Note: the PDK is modified. The flow below ran on ASAP7 with modified .lib files, in which the cells' delays, pin capacitances and power were randomly rescaled. The results are therefore not those of the original ASAP7. The other PDK files (.lef, .gds, wire RC) are unchanged.

File: src/rtl/ring_seq_pkg.sv
// Shared types and constants for the ring sequencer slice.
package ring_seq_pkg;

  typedef enum logic [1:0] {
    IDLE = 2'd0,
    LOAD = 2'd1,
    RUN  = 2'd2,
    DONE = 2'd3
  } state_e;

  localparam logic DIR_MSB = 1'b0;
  localparam logic DIR_LSB = 1'b1;

  localparam int RING_W_DFLT = 4;
  localparam int STEP_W_DFLT = 8;
  localparam int DIV_W_DFLT  = 8;

  localparam logic [RING_W_DFLT-1:0] RING_RESET_VAL = 4'b0001;

endpackage

File: src/rtl/ring_seq_ctrl_if.sv
// Command handshake between the control-side decode and the ring sequencer.
interface ring_seq_ctrl_if
  import ring_seq_pkg::*;
#(
  parameter int RING_W = RING_W_DFLT,
  parameter int STEP_W = STEP_W_DFLT,
  parameter int DIV_W  = DIV_W_DFLT
);
  logic              cmd_valid;
  logic              cmd_ready;
  logic              cmd_dir;
  logic [STEP_W-1:0] cmd_steps;
  logic [DIV_W-1:0]  cmd_div;
  logic [RING_W-1:0] cmd_seed;

  modport master (
    output cmd_valid, cmd_dir, cmd_steps, cmd_div, cmd_seed,
    input  cmd_ready
  );

  modport slave (
    input  cmd_valid, cmd_dir, cmd_steps, cmd_div, cmd_seed,
    output cmd_ready
  );
endinterface

File: src/rtl/ring_shift_reg.sv
// Rotating ring register: synchronous load (priority) or one-place rotate.
module ring_shift_reg
  import ring_seq_pkg::*;
#(
  parameter int RING_W = RING_W_DFLT
) (
  input  logic              Clock,
  input  logic              Reset,
  input  logic              load,
  input  logic [RING_W-1:0] load_val,
  input  logic              shift_en,
  input  logic              dir,
  output logic [RING_W-1:0] q
);
  localparam logic [RING_W-1:0] RST_VAL = RING_W'(RING_RESET_VAL);

  logic [RING_W-1:0] ring_q, ring_d;

  always_comb begin
    ring_d = ring_q;
    if (load) begin
      ring_d = load_val;
    end else if (shift_en) begin
      ring_d = (dir == DIR_LSB) ? {ring_q[0], ring_q[RING_W-1:1]}
                                : {ring_q[RING_W-2:0], ring_q[RING_W-1]};
    end
  end

  always_ff @(posedge Clock) begin
    if (Reset) ring_q <= RST_VAL;
    else       ring_q <= ring_d;
  end

  assign q = ring_q;

endmodule

File: src/rtl/ring_seq_ctrl.sv
// Command-driven ring sequencer: load a seed, rotate N times every (div+1)
// clocks, then pulse done. Abort drops straight back to IDLE.
module ring_seq_ctrl
  import ring_seq_pkg::*;
#(
  parameter int RING_W = RING_W_DFLT,
  parameter int STEP_W = STEP_W_DFLT,
  parameter int DIV_W  = DIV_W_DFLT
) (
  input  logic              Clock,
  input  logic              Reset,
  ring_seq_ctrl_if.slave    cmd,
  input  logic              abort,
  output logic [RING_W-1:0] ring_out,
  output logic              busy,
  output logic              done_pulse,
  output logic [STEP_W-1:0] step_rem
);
  localparam logic [RING_W-1:0] RST_VAL = RING_W'(RING_RESET_VAL);

  state_e            state_q;
  logic [DIV_W-1:0]  divcnt_q;
  logic [STEP_W-1:0] step_rem_q;
  logic              dir_q;
  logic [STEP_W-1:0] steps_q;
  logic [DIV_W-1:0]  div_q;
  logic [RING_W-1:0] seed_q;

  logic              accept;
  logic              ring_load;
  logic              ring_shift;
  logic [RING_W-1:0] load_val;

  assign cmd.cmd_ready = (state_q == IDLE) && !Reset;
  assign accept        = cmd.cmd_valid && cmd.cmd_ready;

  // Abort suppresses both the load and a rotation that would fall on the same edge.
  assign ring_load  = (state_q == LOAD) && !abort;
  assign ring_shift = (state_q == RUN) && !abort && (divcnt_q == '0);
  assign load_val   = (seed_q == '0) ? RST_VAL : seed_q;

  always_ff @(posedge Clock) begin
    if (Reset) begin
      state_q    <= IDLE;
      divcnt_q   <= '0;
      step_rem_q <= '0;
      dir_q      <= DIR_MSB;
      steps_q    <= '0;
      div_q      <= '0;
      seed_q     <= '0;
    end else begin
      case (state_q)
        IDLE: begin
          if (accept) begin
            dir_q   <= cmd.cmd_dir;
            steps_q <= cmd.cmd_steps;
            div_q   <= cmd.cmd_div;
            seed_q  <= cmd.cmd_seed;
            state_q <= LOAD;
          end
        end
        LOAD: begin
          if (abort) begin
            step_rem_q <= '0;
            state_q    <= IDLE;
          end else begin
            divcnt_q   <= div_q;
            step_rem_q <= steps_q;
            state_q    <= (steps_q == '0) ? DONE : RUN;
          end
        end
        RUN: begin
          if (abort) begin
            step_rem_q <= '0;
            state_q    <= IDLE;
          end else if (divcnt_q != '0) begin
            divcnt_q <= divcnt_q - DIV_W'(1);
          end else begin
            divcnt_q   <= div_q;
            step_rem_q <= step_rem_q - STEP_W'(1);
            if (step_rem_q == STEP_W'(1)) state_q <= DONE;
          end
        end
        DONE:    state_q <= IDLE;
        default: state_q <= IDLE;
      endcase
    end
  end

  ring_shift_reg #(.RING_W(RING_W)) u_ring (
    .Clock    (Clock),
    .Reset    (Reset),
    .load     (ring_load),
    .load_val (load_val),
    .shift_en (ring_shift),
    .dir      (dir_q),
    .q        (ring_out)
  );

  assign busy       = (state_q != IDLE);
  assign done_pulse = (state_q == DONE);
  assign step_rem   = step_rem_q;

endmodule

File: src/flat_wrapper.sv
// flat-port wrapper written by rule: the top's interface ports become plain ports
module ring_seq_ctrl_flat import ring_seq_pkg::*;
#(
  parameter int RING_W = RING_W_DFLT,
  parameter int STEP_W = STEP_W_DFLT,
  parameter int DIV_W  = DIV_W_DFLT
)
  (Clock, Reset, abort, ring_out, busy, done_pulse, step_rem, cmd_cmd_valid, cmd_cmd_dir, cmd_cmd_steps, cmd_cmd_div, cmd_cmd_seed, cmd_cmd_ready);
  ring_seq_ctrl_if #(.RING_W(RING_W), .STEP_W(STEP_W), .DIV_W(DIV_W)) cmd_i ();
  input  logic Clock;
  input  logic Reset;
  input  logic abort;
  output logic [RING_W-1:0] ring_out;
  output logic busy;
  output logic done_pulse;
  output logic [STEP_W-1:0] step_rem;
  input wire logic [$bits(cmd_i.cmd_valid)-1:0] cmd_cmd_valid;
  input wire logic [$bits(cmd_i.cmd_dir)-1:0] cmd_cmd_dir;
  input wire logic [$bits(cmd_i.cmd_steps)-1:0] cmd_cmd_steps;
  input wire logic [$bits(cmd_i.cmd_div)-1:0] cmd_cmd_div;
  input wire logic [$bits(cmd_i.cmd_seed)-1:0] cmd_cmd_seed;
  output wire logic [$bits(cmd_i.cmd_ready)-1:0] cmd_cmd_ready;
  assign cmd_i.cmd_valid = cmd_cmd_valid;
  assign cmd_i.cmd_dir = cmd_cmd_dir;
  assign cmd_i.cmd_steps = cmd_cmd_steps;
  assign cmd_i.cmd_div = cmd_cmd_div;
  assign cmd_i.cmd_seed = cmd_cmd_seed;
  assign cmd_cmd_ready = cmd_i.cmd_ready;
  ring_seq_ctrl #(.RING_W(RING_W), .STEP_W(STEP_W), .DIV_W(DIV_W)) u_core (.Clock(Clock), .Reset(Reset), .cmd(cmd_i), .abort(abort), .ring_out(ring_out), .busy(busy), .done_pulse(done_pulse), .step_rem(step_rem));
endmodule
File: config.mk
export PLATFORM = asap7
export DESIGN_NAME = ring_seq_ctrl_flat
export DESIGN_NICKNAME = d
export VERILOG_FILES = /design/src/rtl/ring_seq_pkg.sv /design/src/rtl/ring_seq_ctrl_if.sv /design/src/rtl/ring_shift_reg.sv /design/src/rtl/ring_seq_ctrl.sv /design/src/flat_wrapper.sv
export SDC_FILE = /design/constraint.sdc
export NUM_CORES = 1
export LEC_CHECK = 0
export BC_NLDM_LIB_FILES = /design/modified/asap7sc7p5t_AO_RVT_FF_nldm_211120.lib /design/modified/asap7sc7p5t_INVBUF_RVT_FF_nldm_220122.lib /design/modified/asap7sc7p5t_OA_RVT_FF_nldm_211120.lib /design/modified/asap7sc7p5t_SIMPLE_RVT_FF_nldm_211120.lib /design/modified/asap7sc7p5t_SEQ_RVT_FF_nldm_220123.lib
export BUFFER_PORTS_ARGS = -buffer_cell BUFx2_ASAP7_75t_R
export CAP_MARGIN = 25
export CORE_ASPECT_RATIO = 0.7
export CORE_UTILIZATION = 52
export CORNER = BC
export CTS_CLUSTER_SIZE = 20
export DETAILED_ROUTE_END_ITERATION = 7
export HOLD_SLACK_MARGIN = 8.0
export PLACE_DENSITY_LB_ADDON = 0.3
export SYNTH_ARGS = -nofsm -noshare
export SYNTH_HDL_FRONTEND = slang
export SYNTH_SLANG_ARGS = --single-unit
File: constraint.sdc
# times in ps, capacitances in fF
create_clock -name Clock -period 200 [get_ports Clock]
set_input_delay 40 -clock Clock [delete_from_list [all_inputs] [get_ports Clock]]
set_output_delay 40 -clock Clock [all_outputs]
set_load 1 [all_outputs]
File: asap7_excerpts/config.mk
# Excerpt of asap7/config.mk
# A value set with ?= is a default, which the design's own settings replace.
export DONT_USE_CELLS          = *x1p*_ASAP7* *xp*_ASAP7*
export DONT_USE_CELLS          += SDF* ICG*
export MIN_ROUTING_LAYER       ?= M2
export MIN_CLK_ROUTING_LAYER   ?= M4
export MAX_ROUTING_LAYER       ?= M7
File: asap7_excerpts/tech.lef
# Excerpt of asap7/lef/asap7_tech_1x_201209.lef
LAYER M2
  TYPE ROUTING ;
  DIRECTION HORIZONTAL ;
  WIDTH 0.018 ;
  PITCH 0.045 0.036 ;
END M2
LAYER M3
  TYPE ROUTING ;
  DIRECTION VERTICAL ;
  PITCH 0.036 ;
  WIDTH 0.018 ;
END M3
LAYER M4
  TYPE ROUTING ;
  DIRECTION HORIZONTAL ;
  PITCH 0.048 ;
  WIDTH 0.024 ;
END M4
LAYER M5
  TYPE ROUTING ;
  DIRECTION VERTICAL ;
  PITCH 0.048 ;
  WIDTH 0.024 ;
END M5
LAYER M6
  TYPE ROUTING ;
  DIRECTION HORIZONTAL ;
  PITCH 0.064 ;
  WIDTH 0.032 ;
END M6
LAYER M7
  TYPE ROUTING ;
  DIRECTION VERTICAL ;
  PITCH 0.064 ;
  WIDTH 0.032 ;
  TYPE ROUTING ;
  DIRECTION VERTICAL ;
END M7
# Excerpt of asap7/lef/asap7sc7p5t_28_R_1x_220121a.lef
SITE asap7sc7p5t
  CLASS CORE ;
  SIZE 0.054 BY 0.270 ;
END asap7sc7p5t
File: asap7_excerpts/setRC.tcl
# Excerpt of asap7/setRC.tcl
# kohm/um and fF/um, for estimates until the routed wires are extracted.
set_layer_rc -layer M2 -resistance 4.62311E-02 -capacitance 1.84542E-01
set_layer_rc -layer M3 -resistance 3.63251E-02 -capacitance 1.53955E-01
set_layer_rc -layer M4 -resistance 2.03083E-02 -capacitance 1.89434E-01
set_layer_rc -layer M5 -resistance 1.93005E-02 -capacitance 1.71593E-01
set_layer_rc -layer M6 -resistance 1.18619E-02 -capacitance 1.76146E-01
set_layer_rc -layer M7 -resistance 1.25311E-02 -capacitance 1.47030E-01
set_wire_rc -signal -resistance 3.23151E-02 -capacitance 1.73323E-01
set_wire_rc -clock -resistance 5.13971E-02 -capacitance 1.44549E-01
File: asap7_excerpts/modified/cells.lib
/* modified .lib: these are not the original PDK's values */
/* Excerpt of the modified library that the flow read. It holds, for a selection of cell families,
   the type with the most instances after synthesis (run 1). It also covers part of the worst setup
   path after layout (run 1). Delay tables are given for some arcs of that path, cut to the rows and
   columns near its slews and loads. Of an arc's conditions, only those that set its delay on the
   path are kept. The other tables are samples, cut to their first index points. Units and nominal
   conditions, the same in each file, are given once. Other cells, attributes and tables are
   omitted. */
/* /design/modified/asap7sc7p5t_AO_RVT_FF_nldm_211120.lib (modified) */
library (asap7sc7p5t_AO_RVT_FF_nldm_211120) {
  delay_model : table_lookup;
  capacitive_load_unit (1,ff);
  leakage_power_unit : "1pW";
  time_unit : "1ps";
  voltage_unit : "1V";
  nom_voltage : 0.77;
  lu_table_template (delay_template_7x7_x1) {
    variable_1 : input_net_transition;
    variable_2 : total_output_net_capacitance;
  }
  power_lut_template (power_template_7x7_x1) {
    variable_1 : input_transition_time;
    variable_2 : total_output_net_capacitance;
  }
  cell (AO21x1_ASAP7_75t_R) {
    area : 0.08748;
    leakage_power () {
      value : 79.5546;
    }
    pin (Y) {
      direction : output;
      function : "(A1 * A2) + (B)";
      timing () {
        related_pin : "A1";
        timing_sense : positive_unate;
        timing_type : combinational;
        cell_rise (delay_template_7x7_x1) {
          index_1 ("5, 10");
          index_2 ("0.72, 1.44");
          values ( \
            "14.8897, 17.6365", \
            "15.9499, 18.7012" \
          );
        }
      }
      internal_power () {
        related_pin : "B";
        when : "(!A1 * !A2)";
        rise_power (power_template_7x7_x1) {
          index_1 ("5, 10");
          index_2 ("0.72, 1.44, 2.88");
          values ( \
            "0.115844, 0.121293, 0.12602", \
            "0.110281, 0.114766, 0.119658" \
          );
        }
      }
    }
    pin (A1) {
      direction : input;
      capacitance : 0.861811;
      rise_capacitance : 0.861811;
      fall_capacitance : 0.85012;
    }
    pin (A2) {
      direction : input;
      capacitance : 0.8815;
      rise_capacitance : 0.8815;
      fall_capacitance : 0.881261;
    }
    pin (B) {
      direction : input;
      capacitance : 0.881904;
      rise_capacitance : 0.871277;
      fall_capacitance : 0.881904;
    }
  }
}
/* /design/modified/asap7sc7p5t_INVBUF_RVT_FF_nldm_220122.lib (modified) */
library (asap7sc7p5t_INVBUF_RVT_FF_nldm_211120) {
  lu_table_template (delay_template_7x7_x1) {
    variable_1 : input_net_transition;
    variable_2 : total_output_net_capacitance;
  }
  cell (BUFx2_ASAP7_75t_R) {
    area : 0.0729;
    leakage_power () {
      value : 89.588;
    }
    pin (Y) {
      direction : output;
      function : "A";
    }
    pin (A) {
      direction : input;
      capacitance : 0.859793;
      rise_capacitance : 0.859793;
      fall_capacitance : 0.859292;
    }
  }
  cell (BUFx3_ASAP7_75t_R) {
    area : 0.08748;
    pin (Y) {
      direction : output;
      function : "A";
      timing () {
        related_pin : "A";
        timing_sense : positive_unate;
        timing_type : combinational;
        cell_fall (delay_template_7x7_x1) {
          index_1 ("20, 40, 80");
          index_2 ("2.88, 5.76");
          values ( \
            "17.1876, 19.7123", \
            "21.57, 24.2066", \
            "27.7126, 30.4994" \
          );
        }
      }
    }
    pin (A) {
      direction : input;
      capacitance : 1.03333;
      rise_capacitance : 1.03312;
      fall_capacitance : 1.03333;
    }
  }
  cell (INVx1_ASAP7_75t_R) {
    area : 0.04374;
    leakage_power () {
      value : 45.0104;
    }
    pin (Y) {
      direction : output;
      function : "!A";
      timing () {
        related_pin : "A";
        timing_sense : negative_unate;
        timing_type : combinational;
        cell_rise (delay_template_7x7_x1) {
          index_1 ("5, 10");
          index_2 ("0.72, 1.44");
          values ( \
            "4.01549, 5.54232", \
            "5.15819, 6.84248" \
          );
        }
      }
    }
    pin (A) {
      direction : input;
      capacitance : 0.854645;
      rise_capacitance : 0.854598;
      fall_capacitance : 0.854645;
    }
  }
}
/* /design/modified/asap7sc7p5t_OA_RVT_FF_nldm_211120.lib (modified) */
library (asap7sc7p5t_OA_RVT_FF_nldm_211120) {
  lu_table_template (delay_template_7x7_x1) {
    variable_1 : input_net_transition;
    variable_2 : total_output_net_capacitance;
  }
  power_lut_template (power_template_7x7_x1) {
    variable_1 : input_transition_time;
    variable_2 : total_output_net_capacitance;
  }
  cell (OA21x2_ASAP7_75t_R) {
    area : 0.10206;
    leakage_power () {
      value : 147.991;
    }
    pin (Y) {
      direction : output;
      function : "(A1 * B) + (A2 * B)";
      internal_power () {
        related_pin : "B";
        when : "(!A1 * A2)";
        rise_power (power_template_7x7_x1) {
          index_1 ("5, 10");
          index_2 ("1.44, 2.88");
          values ( \
            "0.143715, 0.150366", \
            "0.13981, 0.146019" \
          );
        }
      }
    }
    pin (A1) {
      direction : input;
      capacitance : 0.643091;
      rise_capacitance : 0.634525;
      fall_capacitance : 0.643091;
    }
    pin (A2) {
      direction : input;
      capacitance : 0.67443;
      rise_capacitance : 0.67443;
      fall_capacitance : 0.674358;
    }
    pin (B) {
      direction : input;
      capacitance : 0.661774;
      rise_capacitance : 0.661774;
      fall_capacitance : 0.654422;
    }
  }
  cell (OAI22x1_ASAP7_75t_R) {
    area : 0.1458;
    pin (Y) {
      direction : output;
      function : "(!A1 * !A2) + (!B1 * !B2)";
      timing () {
        related_pin : "B1";
        timing_sense : negative_unate;
        timing_type : combinational;
        when : "(A1 * A2 * !B2)";
        cell_rise (delay_template_7x7_x1) {
          index_1 ("10, 20");
          index_2 ("0.72, 1.44, 2.88");
          values ( \
            "8.2032, 9.70656, 12.6885", \
            "9.82712, 11.4922, 14.545" \
          );
        }
      }
    }
    pin (A1) {
      direction : input;
      capacitance : 1.24555;
      rise_capacitance : 1.22854;
      fall_capacitance : 1.24555;
    }
    pin (A2) {
      direction : input;
      capacitance : 1.3886;
      rise_capacitance : 1.3886;
      fall_capacitance : 1.3876;
    }
    pin (B1) {
      direction : input;
      capacitance : 1.14857;
      rise_capacitance : 1.14713;
      fall_capacitance : 1.14857;
    }
    pin (B2) {
      direction : input;
      capacitance : 1.29923;
      rise_capacitance : 1.29923;
      fall_capacitance : 1.28212;
    }
  }
}
/* /design/modified/asap7sc7p5t_SIMPLE_RVT_FF_nldm_211120.lib (modified) */
library (asap7sc7p5t_SIMPLE_RVT_FF_nldm_250407) {
  lu_table_template (delay_template_7x7) {
    variable_1 : input_net_transition;
    variable_2 : total_output_net_capacitance;
  }
  cell (AND3x1_ASAP7_75t_R) {
    area : 0.08748;
    cell_leakage_power : 90.2752;
    leakage_power () {
      value : 90.2752;
    }
    pin (Y) {
      direction : output;
      function : "(A * B * C)";
      timing () {
        related_pin : "A";
        timing_sense : positive_unate;
        timing_type : combinational;
        cell_rise (delay_template_7x7) {
          index_1 ("5, 10");
          index_2 ("0.72, 1.44");
          values ( \
            "15.393, 17.8948", \
            "16.6202, 19.108" \
          );
        }
      }
    }
    pin (A) {
      direction : input;
      capacitance : 0.646789;
      rise_capacitance : 0.645898;
      fall_capacitance : 0.646789;
    }
    pin (B) {
      direction : input;
      capacitance : 0.606323;
      rise_capacitance : 0.606323;
      fall_capacitance : 0.595263;
    }
    pin (C) {
      direction : input;
      capacitance : 0.638963;
      rise_capacitance : 0.638963;
      fall_capacitance : 0.627143;
    }
  }
  cell (NAND2x1_ASAP7_75t_R) {
    area : 0.08748;
    cell_leakage_power : 89.0878;
    leakage_power () {
      value : 89.0878;
    }
    pin (Y) {
      direction : output;
      function : "(!A) + (!B)";
      timing () {
        related_pin : "A";
        timing_sense : negative_unate;
        timing_type : combinational;
        cell_rise (delay_template_7x7) {
          index_1 ("5, 10");
          index_2 ("0.72, 1.44");
          values ( \
            "8.91818, 11.2208", \
            "10.8031, 13.1194" \
          );
        }
      }
    }
    pin (A) {
      direction : input;
      capacitance : 1.12214;
      rise_capacitance : 1.12214;
      fall_capacitance : 1.08712;
    }
    pin (B) {
      direction : input;
      capacitance : 1.12377;
      rise_capacitance : 1.1221;
      fall_capacitance : 1.12377;
    }
  }
  cell (NOR2x1_ASAP7_75t_R) {
    area : 0.08748;
    cell_leakage_power : 48.1665;
    leakage_power () {
      value : 48.1665;
    }
    pin (Y) {
      direction : output;
      function : "(!A * !B)";
      timing () {
        related_pin : "A";
        timing_sense : negative_unate;
        timing_type : combinational;
        cell_rise (delay_template_7x7) {
          index_1 ("5, 10");
          index_2 ("0.72, 1.44");
          values ( \
            "5.69748, 7.28375", \
            "6.72087, 8.35777" \
          );
        }
      }
    }
    pin (A) {
      direction : input;
      capacitance : 1.15481;
      rise_capacitance : 1.11592;
      fall_capacitance : 1.15481;
    }
    pin (B) {
      direction : input;
      capacitance : 1.17044;
      rise_capacitance : 1.17044;
      fall_capacitance : 1.16836;
    }
  }
  cell (OR2x6_ASAP7_75t_R) {
    area : 0.17496;
    pin (Y) {
      direction : output;
      function : "(A) + (B)";
      timing () {
        related_pin : "B";
        timing_sense : positive_unate;
        timing_type : combinational;
        cell_fall (delay_template_7x7) {
          index_1 ("20, 40");
          index_2 ("2.88, 5.76");
          values ( \
            "22.5661, 24.6401", \
            "26.5123, 28.6459" \
          );
        }
      }
    }
    pin (A) {
      direction : input;
      capacitance : 1.45798;
      rise_capacitance : 1.45798;
      fall_capacitance : 1.45679;
    }
    pin (B) {
      direction : input;
      capacitance : 1.45176;
      rise_capacitance : 1.41921;
      fall_capacitance : 1.45176;
    }
  }
  cell (OR3x1_ASAP7_75t_R) {
    area : 0.08748;
    cell_leakage_power : 74.9909;
    leakage_power () {
      value : 74.9909;
    }
    pin (Y) {
      direction : output;
      function : "(A) + (B) + (C)";
      timing () {
        related_pin : "B";
        timing_sense : positive_unate;
        timing_type : combinational;
        cell_fall (delay_template_7x7) {
          index_1 ("5, 10");
          index_2 ("0.72, 1.44, 2.88");
          values ( \
            "19.7934, 22.4348, 26.8209", \
            "20.883, 23.5176, 27.8983" \
          );
        }
      }
    }
    pin (A) {
      direction : input;
      capacitance : 0.85634;
      rise_capacitance : 0.85634;
      fall_capacitance : 0.854732;
    }
    pin (B) {
      direction : input;
      capacitance : 0.803275;
      rise_capacitance : 0.787913;
      fall_capacitance : 0.803275;
    }
    pin (C) {
      direction : input;
      capacitance : 0.846611;
      rise_capacitance : 0.829444;
      fall_capacitance : 0.846611;
    }
  }
  cell (XNOR2x1_ASAP7_75t_R) {
    area : 0.17496;
    pin (Y) {
      direction : output;
      function : "(A * B) + (!A * !B)";
      timing () {
        related_pin : "B";
        timing_sense : positive_unate;
        timing_type : combinational;
        when : "A";
        cell_fall (delay_template_7x7) {
          index_1 ("10, 20");
          index_2 ("1.44, 2.88, 5.76, 11.52");
          values ( \
            "19.1285, 22.8613, 29.882, 43.5957", \
            "22.6291, 26.3637, 33.4086, 47.1117" \
          );
        }
      }
    }
    pin (A) {
      direction : input;
      capacitance : 2.00065;
      rise_capacitance : 1.94753;
      fall_capacitance : 2.00065;
    }
    pin (B) {
      direction : input;
      capacitance : 2.0221;
      rise_capacitance : 2.00509;
      fall_capacitance : 2.0221;
    }
  }
  cell (XNOR2x2_ASAP7_75t_R) {
    area : 0.16038;
    cell_leakage_power : 137.385;
    leakage_power () {
      value : 137.385;
    }
    pin (Y) {
      direction : output;
      function : "(A * B) + (!A * !B)";
    }
    pin (A) {
      direction : input;
      capacitance : 1.28787;
      rise_capacitance : 1.28024;
      fall_capacitance : 1.28787;
    }
    pin (B) {
      direction : input;
      capacitance : 1.20706;
      rise_capacitance : 1.20706;
      fall_capacitance : 1.09268;
    }
  }
}
/* /design/modified/asap7sc7p5t_SEQ_RVT_FF_nldm_220123.lib (modified) */
library (asap7sc7p5t_SEQ_RVT_FF_nldm_220123) {
  lu_table_template (delay_template_7x7) {
    variable_1 : input_net_transition;
    variable_2 : total_output_net_capacitance;
  }
  power_lut_template (passive_power_template_7x1) {
    variable_1 : input_transition_time;
  }
  cell (DFFHQNx1_ASAP7_75t_R) {
    area : 0.2916;
    leakage_power () {
      value : 191.386;
    }
    pin (QN) {
      direction : output;
      function : "IQN";
    }
    pin (CLK) {
      direction : input;
      capacitance : 0.662953;
      rise_capacitance : 0.65716;
      fall_capacitance : 0.662953;
      internal_power () {
        when : "(!D * !QN)";
        fall_power (passive_power_template_7x1) {
          index_1 ("5, 10");
          values ( \
            "0.598549, 0.593718" \
          );
        }
      }
    }
    pin (D) {
      direction : input;
      capacitance : 0.789114;
      rise_capacitance : 0.789114;
      fall_capacitance : 0.786455;
    }
    ff (IQN,IQNN) {
      clocked_on : "CLK";
      next_state : "!D";
    }
  }
  cell (DFFHQNx2_ASAP7_75t_R) {
    area : 0.30618;
    pin (QN) {
      direction : output;
      function : "IQN";
      timing () {
        related_pin : "CLK";
        timing_sense : non_unate;
        timing_type : rising_edge;
        cell_fall (delay_template_7x7) {
          index_1 ("20, 40");
          index_2 ("1.44, 2.88, 5.76");
          values ( \
            "55.235, 60.3385, 68.4925", \
            "60.179, 65.2784, 73.4274" \
          );
        }
      }
    }
    pin (CLK) {
      direction : input;
      capacitance : 0.662888;
      rise_capacitance : 0.657117;
      fall_capacitance : 0.662888;
    }
    pin (D) {
      direction : input;
      capacitance : 0.789372;
      rise_capacitance : 0.789372;
      fall_capacitance : 0.786679;
    }
    ff (IQN,IQNN) {
      clocked_on : "CLK";
      next_state : "!D";
    }
  }
}
Results with the modified .lib:
# Word-level counts from Yosys, hierarchy flattened
# Index checks and enable logic that the tools add are counted.
# totals
reg_bits	43
in_bits	25
output_inout_bits	15
word_cells	57
# op_classes
add_sub_neg	2
n_eq_ne	9
n_mux	19
n_reduce_logical	19
# ops
cell	n
two-way mux 8 bit	6
one-hot mux 8 bit (2 select lines)	2
zero test 8 bit	2
two-way mux 4 bit	4
subtractor 8 x 1 -> 8 bit (second input constant)	2
two-way mux 2 bit	5
equality test 8 x 1 -> 1 bit (second input constant)	1
one-hot mux 2 bit (4 select lines)	1
nonzero test 8 bit	1
!= test 3 bit (second input constant)	2
AND reduction 3 bit	2
nonzero test 2 bit	3
logical AND 1 bit	5
equality test 2 bit (second input constant)	2
zero test 4 bit	1
!= test 2 bit (second input constant)	2
AND reduction 2 bit	2
equality test 2 x 1 -> 1 bit (second input constant)	1
zero test 1 bit	2
zero test 2 bit	1
!= test 2 x 1 -> 1 bit (second input constant)	1
two-way mux 1 bit	1

# Longest topological paths before layout
# Gate-level depths: netlist (run 1).
# logic_depth
ltp_word	5
ltp_mapped	7
ltp_nobuf	5

# By module
# From an unflattened synthesis (run 1), not the netlist that was laid out.
# hier_totals
hier_cells	255
area_unflattened_um2	33.476
# modules_own_cells
module	n_inst	cells_per_inst	area_each_um2	seq_area_each_um2
ring_seq_ctrl	1	221	29.568	11.372
ring_shift_reg	1	34	3.907	1.166

# Least setup slack after synthesis (run 1)
# Ideal clock, no wire load.
# synth_timing
path_type	reg2reg
start	register u_core.state_q[1]
end	register u_core.divcnt_q[7]
setup_ps	14.1
t_arrival_ps	198.0
required_time_ps	185.9
path_slack_ps	-12.1
path_stages_with_launch	7
path_buffers	1
period_less_slack_ps	212.1
path_cell_list	DFFHQNx1 BUFx6f XNOR2x1 OR2x6 AO21x2 AO21x1 AO33x2
# synth_between
elab_chain_cells	3
word_cells_on_any_way	7
cone_classes	eq/ne (4); mux (1); reduce/logical (2)
# synth_lines
element	line	source
start, declared	ring_seq_ctrl.sv:21	state_e state_q;
start signal, assigned	ring_seq_ctrl.sv:69	state_q <= (steps_q == '0) ? DONE : RUN;
equality test 2 x 1 -> 1 bit or equality test 2 bit (tied branches)	ring_seq_ctrl.sv:52	case (state_q)
!= test 2 bit (no source line) or nonzero test 2 bit (tied branches)	--	
AND reduction 3 bit (no source line)	--	
end signal, assigned	ring_seq_ctrl.sv:67	divcnt_q <= div_q;
end signal, assigned	ring_seq_ctrl.sv:77	divcnt_q <= divcnt_q - DIV_W'(1);
end signal, assigned	ring_seq_ctrl.sv:79	divcnt_q <= div_q;
end, declared	ring_seq_ctrl.sv:22	logic [DIV_W-1:0] divcnt_q;
# Parallel ways exist; a longest one is shown, timed or not.
# A chain may end at the register's enable or synchronous reset.

# Worst setup path in the final report (run 1)
# layout_timing
start	register u_core.state_q[0]
end	register u_core.step_rem_q[5], in the netlist u_core.step_rem[5]
# layout_between
elab_chain_cells	3
word_cells_on_any_way	6
cone_classes	eq/ne (3); mux (1); reduce/logical (2)
# layout_lines
element	line	source
equality test 2 bit or equality test 2 x 1 -> 1 bit (tied branches)	ring_seq_ctrl.sv:52	
!= test 3 bit (no source line) or nonzero test 2 bit (tied branches)	--	
AND reduction 2 bit (no source line)	--	
end signal, assigned	ring_seq_ctrl.sv:68	step_rem_q <= steps_q;
end signal, assigned	ring_seq_ctrl.sv:80	step_rem_q <= step_rem_q - STEP_W'(1);
end, declared	ring_seq_ctrl.sv:23	logic [STEP_W-1:0] step_rem_q;
# Parallel ways exist; a longest one is shown, timed or not.

# The excerpt's cells in the synthesized netlist (run 1)
# synth_cell_usage
lib_cell	n	total_area_um2
DFFHQNx1	43	12.539
OA21x2	31	3.164
INVx1	26	1.137
AO21x1	22	1.925
NAND2x1	17	1.487
OR3x1	12	1.050
BUFx2	12	0.875
AND3x1	10	0.875
NOR2x1	9	0.787
OAI22x1	3	0.437
BUFx3	3	0.262
XNOR2x2	2	0.321
OR2x6	1	0.175
XNOR2x1	1	0.175
types not in the excerpt (23)	72	8.865
total	264	34.073

# Slew, load and delay along the final worst setup path (run 1)
# Loads are pin plus wire capacitance. Wire resistance can move a delay away from a plain table lookup.
# layout_path_start
path_type	reg2reg
launch_clock_arrival_ps	42.8
# layout_arcs
lib_cell	arc	edge_in_out	input_wire_delay_ps	input_transition_ps	fanout	load_cap_fF	cell_delay_ps	t_out_ps
DFFHQNx2	CLK->QN	rise->fall	0.0	35.0	2	2.33	62.0	104.9
BUFx3	A->Y	fall->fall	0.1	23.8	3	4.20	19.0	124.0
XNOR2x1	B->Y	fall->fall	0.6	10.6	3	4.10	25.8	150.4
OR2x6	B->Y	fall->fall	0.4	28.0	2	3.01	24.2	174.9
BUFx6f	A->Y	fall->fall	0.2	8.7	3	4.33	12.4	187.6
OR3x1	B->Y	fall->fall	0.8	7.5	1	2.06	24.8	213.1
BUFx6f	A->Y	fall->fall	0.2	16.7	6	8.37	16.2	229.5
OAI22x1	B1->Y	fall->rise	2.2	12.8	1	0.88	9.0	240.6
# layout_path_end
t_arrival_ps	240.7
required_time_ps	229.5
path_slack_ps	-11.2

Results with the modified .lib:
==> results of run 1 <==
-- metal layers --
| metal | routed length, µm | GRT usage |
|---|---|---|
| M4 | 100 | 0.03772 |
| M5 | 20 | 0.02032 |
| M7 | 0 | 0 |
| M6 | 0 | 0 |
| M3 | 312 | 0.1491 |
| M2 | 295 | 0.2206 |
-- worst max-delay path: cells and delay by family, from the launching register on --
kind	cells	cell delay (ps)
simple gates	2	49
xor+xnor	1	26
buf+inv	3	48
compound gates	1	9
flops	1	62
-- worst min path at each step --
stage                          start                 to  slack, ps  depth (start not counted)
global placement     u_core.div_q[1]    u_core.div_q[1]         50                          2
detailed placement  u_core.seed_q[0]   u_core.seed_q[0]         50                          2
global route        cmd_cmd_steps[4]  u_core.steps_q[4]          8                          3
CTS                   cmd_cmd_div[1]    u_core.div_q[1]         11                          3
floorplan                cmd_cmd_dir       u_core.dir_q         41                          1
finish              cmd_cmd_steps[6]  u_core.steps_q[6]         11                          3
-- cells by family (layout without fill, tap and decap cells) --
family | after synthesis | in the layout | share of synthesized area
compound gates | 105 | 105 | 0.3440
xor+xnor | 3 | 3 | 0.01455
simple gates | 70 | 70 | 0.1981
flops | 43 | 43 | 0.3680
buf+inv | 43 | 130 | 0.07531
-- Yosys cell counts, types with 2 or more instances --
master,count,share of area
BUFx6f,2,0.0086
INVx1,26,0.033
AND2x2,5,0.013
AOI21x1,3,0.010
AOI211x1,2,0.010
AND5x1,6,0.021
BUFx2,12,0.026
OA211x2,10,0.034
AND3x1,10,0.026
BUFx3,3,0.0077
NOR2x1,9,0.023
AND4x1,4,0.012
OA21x2,31,0.093
DFFHQNx1,43,0.37
AO21x1,22,0.056
OR3x1,12,0.031
NAND2x1,17,0.044
XNOR2x2,2,0.0094
OAI22x1,3,0.013
OAI21x1,25,0.086
-- power groups by stage --
stage,combinational (W),sequential (W),clock [W]
3_3_place_gp,0.000227,0.000349,0
6_report,0.000247,0.000339,0.000192
4_1_cts,0.000242,0.000339,0.000193
5_1_grt,0.000258,0.000341,0.000202
2_1_floorplan,0.000184,0.000344,0
3_5_place_dp,0.000229,0.000350,0
-- repair_timing --
item	in CTS	in global routing
hold endpoints to repair	21	0
setup endpoints to repair	16	20
resized for setup	6	6
pin swaps	8	7
setup buffers	3	1
hold buffers	21	0
cloned	0	2
-- metrics by stage --
stage	cell area, µm²	std cells	power, W	util
6_report	43.22	399	0.0007783	0.6938
5_1_grt	43.22	399	0.0008011	0.6938
4_1_cts	42.81	396	0.0007745	0.6873
3_5_place_dp	40.11	364	0.0005783	0.6440
3_3_place_gp	40.11	364	0.0005761	0.6440
2_1_floorplan	34.35	264	0.0005286	-
-- sequential cells by signal, summed over array words and instances (netlist names) --
signal           count
u_core.state_q       2
u_core.dir_q         1
u_core.div_q         8
u_core.step_rem      8
u_core.steps_q       8
u_core.divcnt_q      8
u_core.u_ring.q      4
u_core.seed_q        4
-- final cells by class --
cell class	instances	area [µm²]	share of cell area
Clock inverter	2	0.1895	0.004386
Multi-Input combinational cell	178	19.26	0.4457
Inverter	26	1.137	0.02632
Clock buffer	6	0.5395	0.01248
Sequential cell	43	12.58	0.2912
Tap cell	48	1.400	0.03239
Timing Repair Buffer	96	8.106	0.1876
==> flow_summary.ini, run 1 <==
[pwr]
switching_power_w = 0.0003174
power_density_nw_per_um2 = 18010
p_int_w = 0.0004609
ir_drop_uv = 7432
swShare = 0.4078
pwr-share-seq = 0.436
clkPwrFrac = 0.247
p_comb_frac = 0.317
p_leak_nw = 33.79

[critical_path]
r2r_end = u_core.step_rem[5]
reg2reg_slack_ps = -11
r2r_cells = 7
end_kind = flip-flop
cp_max_fo = 6
reg2reg_from = u_core.state_q[0]
critPathKind = reg2reg
cp.required_ps = 229
cp-startpoint = u_core.state_q[0]
cp_slowest_stage_delay_ps = 62
crit_end = u_core.step_rem[5]
crit_top_cell = BUFx6f
critical_path.cell_chain = BUFx3 > XNOR2x1 > OR2x6 > BUFx6f > OR3x1 > BUFx6f > OAI22x1
cp-start-kind = flip-flop
cpMaxStageDelayCell = DFFHQNx2
arrival_ps = 241

[route]
drcViolationCount = 0
vias = 2803
firstDrtPassIters = 4
drtIter0Drc = 85
routedWlPerCell_um = 1.822
routed_via_density = 7.025
postRouteAntennaNets = 0
wirelength_um = 727

[timing]
hold_ws_ps = 10.56
finalClockSkew_ps = 5.359
final.min_clock_period_ps = 211.2
slew-limit-headroom = 0.7642
fin_ws_ps = -11.18
timing.final.crit_share = 1.056
rsz0062_at_grt = true
hold_viol = 0
tightestPinTransition_ps = 75.46
setup_violations = 21
timing.final.max_slew_violations = 0
timing.fmax_ghz = 4.735
tns_ps = -122.8

[layout]
final_cell_mix = BUFx2 (65), DFFHQNx1 (40), OA21x2 (31)
final_nets = 375
insertedDiodeCount = 0
nFillCells = 340
final_common_cell = BUFx2
drive_gt1_frac = 0.4786
synthToLayoutAreaGrowth_pct = 26.83

[cts]
clk_path_buf_depth = 2
htreeDepth = 2
clock_sinks = 43
cts_tree = built
clkTransAtPathRegs_ps = 37
cts-buffers-inserted = 5
clkLatencyLatePin_ps = 44
cts-root-buf = BUFx2

[global_route]
first_global_vias = 2499
grt_usage = 0.08740
grt_max_degree = 22
gr-total-overflow = 0
grt_pass1_wl_um = 1157

[logic_synthesis]
ys_seq_elements = 43
async_reset_ff_frac = 0
netlist_area_um2 = 34.07
syn_nets = 289
syn_inst = 264
ys_types = 37
synth_warnings = 1
synth_top_flop_cell = DFFHQNx1
synth.avg_cell_area_um2 = 0.1291
yosysSeqAreaShare = 0.3680

[worst_hold_path]
hold_class = in2reg

[outcome]
outcome = finished, violations left
violations = setup timing

[die]
dieArea_um2 = 102.4
fp.dieW_um = 11.68
die_y_um = 8.773
num_rows = 24
coreArea_um2 = 62.29
start_util = 0.5470
num_io_pins = 40

[placement]
gp_congestion = 0.5604
dp_hpwl_um = 526.3
io_buffers = 39
dp_slack_ps = -13.33

[run]
cap_violations = 0
No activity file was read; power rests on OpenSTA's default activity.
==> inputs of run 2 (changes only) <==
--- a/config.mk
+++ b/config.mk
@@ -17,4 +17,6 @@
 export PLACE_DENSITY_LB_ADDON = 0.3
 export SYNTH_ARGS = -nofsm -noshare
 export SYNTH_HDL_FRONTEND = slang
+export SYNTH_HIERARCHICAL = 1
+export SYNTH_MINIMUM_KEEP_SIZE = 0
 export SYNTH_SLANG_ARGS = --single-unit
Results with the modified .lib:
==> flow_summary.ini, run 2 <==
[outcome]
outcome = finished, violations left
violations = setup timing

[route]
postRouteAntennaNets = 0
vias = 2702
wirelength_um = 658
drcViolationCount = 0
firstDrtPassIters = 4
drtIter0Drc = 35
routed_via_density = 6.841
routedWlPerCell_um = 1.666

[pwr]
power_density_nw_per_um2 = 20840
p_leak_nw = 33.59
ir_drop_uv = 5961

[cts]
clock_sinks = 43
clk_path_buf_depth = 2
htreeDepth = 2
cts-buffers-inserted = 5
cts-root-buf = BUFx2
cts_tree = built
clkTransAtPathRegs_ps = 33
clkLatencyLatePin_ps = 43

[critical_path]
critical_path.cell_chain = BUFx6f > BUFx6f > XNOR2x2 > OR2x2 > AO21x1 > AO33x2
cp_max_fo = 6
end_kind = flip-flop
reg2reg_slack_ps = -4
cp.required_ps = 242
cpMaxStageDelayCell = DFFHQNx2
cp-start-kind = flip-flop
cp_slowest_stage_delay_ps = 59
critPathKind = reg2reg
crit_top_cell = BUFx6f
path_buf_inv = 2
path_delay_family = flip-flops
arrival_ps = 246

[layout]
final_common_cell = BUFx2
insertedDiodeCount = 0
nFillCells = 333
final_cell_mix = BUFx2 (63), DFFHQNx1 (41), BUFx3 (30), OA21x2 (30), INVx1 (28)
synthToLayoutAreaGrowth_pct = 29.05
final_cells = 395
drive_gt1_frac = 0.5130
post-route-cell-area_um2 = 43.20
final_nets = 371

[timing]
timing.final.crit_share = 1.022
hold_viol = 0
slew-limit-headroom = 0.8261
finalClockSkew_ps = 3.919
timing.final.max_slew_violations = 0
setup_violations = 9
fin_ws_ps = -4.353
tightestPinTransition_ps = 55.65
timing.fmax_ghz = 4.894
tns_ps = -15.73
rsz0062_at_grt = true
final.min_clock_period_ps = 204.4
hold_ws_ps = 12.20

[logic_synthesis]
netlist_area_um2 = 33.48
synth_fa_ha_area_frac = 0
synth_top_flop_cell = DFFHQNx1
async_reset_ff_frac = 0
synth_largest_area_cell = DFFHQNx1
ys_types = 35
synth_top_area_frac = 0.3746
synth_comb_area_leader = compound AO/OA/AOI/OAI gates
synth.most_common_cell = DFFHQNx1
synth_compound_area_frac = 0.3301
ys_seq_elements = 43
synth-simple-area-share = 0.1964
synth.avg_cell_area_um2 = 0.1313
yosysSeqAreaShare = 0.3746
synth_common_cells = DFFHQNx1 (43), OA21x2 (30), INVx1 (28), OAI21x1 (25), NAND2x1 (18)
synth.area.top_cells = DFFHQNx1 (37%), OA21x2 (9.1%), OAI21x1 (8.7%)
syn_nets = 280
syn_inst = 255
synth_xor_xnor_area_share = 0.03354
synth_warnings = 34

[global_route]
gr-total-overflow = 0
grt_pass1_wl_um = 1103
grt_usage = 0.08451
first_global_vias = 2434
grt_max_degree = 18

[die]
die_y_um = 8.712
coreArea_um2 = 61.94
start_util = 0.5405
num_rows = 24
fp.dieW_um = 11.59
num_io_pins = 40
dieArea_um2 = 101.0

[worst_hold_path]
hold_class = in2reg

[placement]
gp_congestion = 0.5520
dp_slack_ps = 1.873
io_buffers = 39
dp.cells = 358
placed_cell_area_um2 = 39.66
dp_hpwl_um = 506.3

[run]
cap_violations = 0
-- run 2: changes by cell type in the layout (fill, tap and decap cells not counted), sizes merged, moves of 3 or more --
| cell | change |
|---|---|
| AO21 | -9 |
| OR3 | -8 |
| AND5 | -4 |
| INV | +3 |
| NAND2 | +3 |
| XNOR2 | +3 |
-- run 2: cells by family after synthesis --
group / Yosys count
AOI/OAI and AO/OA: 97
and+or+nand+nor: 67
DFF: 43
buffers and inverters: 41
xor gates and xnor gates: 7
-- run 2: power by group --
group	leakage (nW)	switching, W	internal (W)
combinational	23.9	0.000177	0.000145
clock	0.829	0.000138	0.0000856
sequential	8.88	0.0000406	0.000313
-- run 2: layer usage --
layer  up-vias  wire [µm]  GRT usage
M1        1077          -          -
M2        1442        273     0.2018
M5           0         19    0.02252
M4          24         67    0.03694
M3         159        298     0.1516
M7           -          0          0
M6           0          0          0
-- run 2: path summary, 6_finish.rpt --
| path | start | endpoint | depth (start not counted) |
|---|---|---|---|
| hold reg to reg | u_core/div_q[6] | u_core/div_q[6] | 2 |
| setup reg to reg | u_core/state_q[0] | u_core/divcnt_q[1] | 6 |
| hold / removal | cmd_cmd_steps[2] | u_core/steps_q[2] | 3 |
| setup / recovery | u_core/state_q[0] | u_core/divcnt_q[1] | 6 |
-- run 2: metrics by stage --
stage,power [W],utilization
after floorplan,0.0005979,-
after global placement,0.0006657,0.6403
after detailed placement,0.0006675,0.6403
after CTS,0.0008962,0.6876
after global routing,0.0009281,0.6975
final,0.0009005,0.6975
-- run 2: final cells by class --
class                      instances  area, µm²  share of cell area
clock buffer                       8     0.9769             0.02261
inverter                          31      1.414             0.03274
multi-input combinational        171      19.11              0.4425
sequential                        43      12.57              0.2909
tap                               48      1.400             0.03240
timing repair buffer              94      7.727              0.1789
-- run 2: worst min-delay path, delay by kind of cell --
| kind | cells | cell delay, ps |
|---|---|---|
| AOI/OAI and AO/OA | 1 | 13 |
| buffers and inverters | 2 | 21 |
-- run 2: what timing repair did --
| item | 4_1_cts | 5_1_grt |
|---|---|---|
| hold endpoints to repair | 21 | 0 |
| gates resized for setup | 1 | 5 |
| setup endpoints to repair | 2 | 18 |
| hold buffers | 21 | 0 |
| setup buffers | 4 | 4 |
| pin swaps | 8 | 6 |
==> inputs of run 3 (changes only) <==
--- a/config.mk
+++ b/config.mk
@@ -6,13 +6,13 @@
 export NUM_CORES = 1
 export LEC_CHECK = 0
 export BC_NLDM_LIB_FILES = /design/modified/asap7sc7p5t_AO_RVT_FF_nldm_211120.lib /design/modified/asap7sc7p5t_INVBUF_RVT_FF_nldm_220122.lib /design/modified/asap7sc7p5t_OA_RVT_FF_nldm_211120.lib /design/modified/asap7sc7p5t_SIMPLE_RVT_FF_nldm_211120.lib /design/modified/asap7sc7p5t_SEQ_RVT_FF_nldm_220123.lib
-export BUFFER_PORTS_ARGS = -buffer_cell BUFx2_ASAP7_75t_R
 export CAP_MARGIN = 25
 export CORE_ASPECT_RATIO = 0.7
-export CORE_UTILIZATION = 52
+export CORE_UTILIZATION = 55
 export CORNER = BC
 export CTS_CLUSTER_SIZE = 20
 export DETAILED_ROUTE_END_ITERATION = 7
+export DONT_BUFFER_PORTS = 1
 export HOLD_SLACK_MARGIN = 8.0
 export PLACE_DENSITY_LB_ADDON = 0.3
 export SYNTH_ARGS = -nofsm -noshare
Results with the modified .lib:
==> flow_summary.ini, run 3 (synthesis gave the netlist of run 2 again) <==
[outcome]
outcome = finished, violations left
violations = setup timing

[run]
cap_violations = 0

[timing]
finalClockSkew_ps = 4.457
timing.final.max_slew_violations = 0
slew-limit-headroom = 0.6912
tightestPinTransition_ps = 98.81
hold_viol = 0
setup_violations = 8
timing.final.crit_share = 1.030
fin_ws_ps = -5.991
hold_ws_ps = 5.528
rsz0062_at_grt = true
final.min_clock_period_ps = 206.0
timing.fmax_ghz = 4.855

[global_route]
grt_usage = 0.09139
first_global_vias = 2401
grt_pass1_wl_um = 1097
gr-total-overflow = 0
grt_max_degree = 25

[critical_path]
path_delay_family = flip-flops
crit_top_cell = BUFx3
path_buf_inv = 2
cp-start-kind = flip-flop
cp-startpoint = u_core/state_q[0]
cp_slowest_stage_delay_ps = 66
arrival_ps = 166
reg2reg_from = u_core/state_q[1]
critical_path.cell_chain = BUFx3 > NAND2x2 > NOR2x1 > BUFx3
critPathKind = reg2out
cp_max_fo = 2
cpMaxStageDelayCell = DFFHQNx2
cp.required_ps = 160
end_kind = output pin

[layout]
final_cells = 378
final_cell_mix = BUFx2 (51), DFFHQNx1 (41), OA21x2 (30)
final_common_cell = BUFx2
post-route-cell-area_um2 = 41.71
drive_gt1_frac = 0.4910
final_nets = 356
synthToLayoutAreaGrowth_pct = 24.61
insertedDiodeCount = 0

[pwr]
p_leak_nw = 32.53
total_power_w = 0.0008741
power_density_nw_per_um2 = 20950
ir_drop_uv = 8833

[placement]
io_buffers = 0
placed_cell_area_um2 = 36.44
dp_hpwl_um = 472.5
dp.cells = 314
gp_congestion = 0.5413
dp_slack_ps = -3.388

[route]
vias = 2648
routed_via_density = 7.005
drtIter0Drc = 40
drcViolationCount = 0
firstDrtPassIters = 4
wirelength_um = 711
postRouteAntennaNets = 0
routedWlPerCell_um = 1.881

[die]
start_util = 0.5804
fp.dieW_um = 11.32
coreArea_um2 = 57.68
num_rows = 23
dieArea_um2 = 96.56
num_io_pins = 40
die_y_um = 8.527

[cts]
clkLatencyLatePin_ps = 44
cts_tree = built
cts-root-buf = BUFx2
cts-buffers-inserted = 5
clock_sinks = 43
clkTransAtPathRegs_ps = 36
htreeDepth = 2
clk_path_buf_depth = 2

[worst_hold_path]
hold_start = Reset
hold_class = in2reg
-- run 3: cell count changes in the layout (fill, tap and decap cells not counted), moves of 2 or more --
cell and change:
BUFx10 -2, BUFx2 -12, BUFx3 -3, BUFx6f -3, NAND2x1 -2, NAND2x2 +3
-- run 3: worst register-to-register path, delay by kind of cell, from the launching register on --
| kind | cells | stage delay (ps) |
|---|---|---|
| flip-flops | 1 | 62 |
| AND/OR/NAND/NOR | 2 | 45 |
| AO/OA/AOI/OAI | 2 | 51 |
| buffers and inverters | 2 | 35 |
-- run 3: worst paths after layout --
check,cells after the start,slack (ps),end
min,2,6,u_core/step_rem[3]
max,4,-6,cmd_cmd_ready
min reg2reg,2,61,u_core/step_rem[1]
max reg2reg,6,-4,u_core/step_rem[5]
-- run 3: power breakdown --
group / switching, W / internal (W) / leakage [nW]
registers: 0.0000411 / 0.000313 / 8.88
logic: 0.000180 / 0.000147 / 23.1
clock network: 0.000146 / 0.0000468 / 0.583
-- run 3: metal layers --
layer / up-vias / GRT usage / share of wire / routed length, µm
M2: 1388 / 0.2166 / 0.40 / 281
M3: 179 / 0.1606 / 0.44 / 314
M7: - / 0 / 0 / 0
M4: 33 / 0.04115 / 0.12 / 86
M6: 0 / 0 / 0 / 0
M5: 0 / 0.03085 / 0.041 / 29
M1: 1048 / - / - / -
-- run 3: through the flow --
stage,utilization,setup TNS (ps)
after detailed placement,0.6317,-5.426
after global placement,0.6317,-2.882
after floorplan,-,-20.72
after CTS,0.7075,-4.886
final,0.7232,-21.95
after global routing,0.7232,-74.66
-- run 3: layout make-up --
class                           count  area [µm²]
Multi-Input combinational cell    172       19.20
Fill cell                         304       15.97
Sequential cell                    43       12.57
Timing Repair Buffer               78       6.474
Inverter                           31       1.400
Tap cell                           46       1.341
Clock buffer                        6      0.5395
Clock inverter                      2      0.1895
-- run 3: repair_timing --
action,4_1_cts,5_1_grt
resized for setup,0,7
pin swaps,5,20
hold endpoints to repair,31,10
gates cloned,0,2
hold buffers,44,2
setup buffers,5,3
endpoints found under the setup margin,12,19
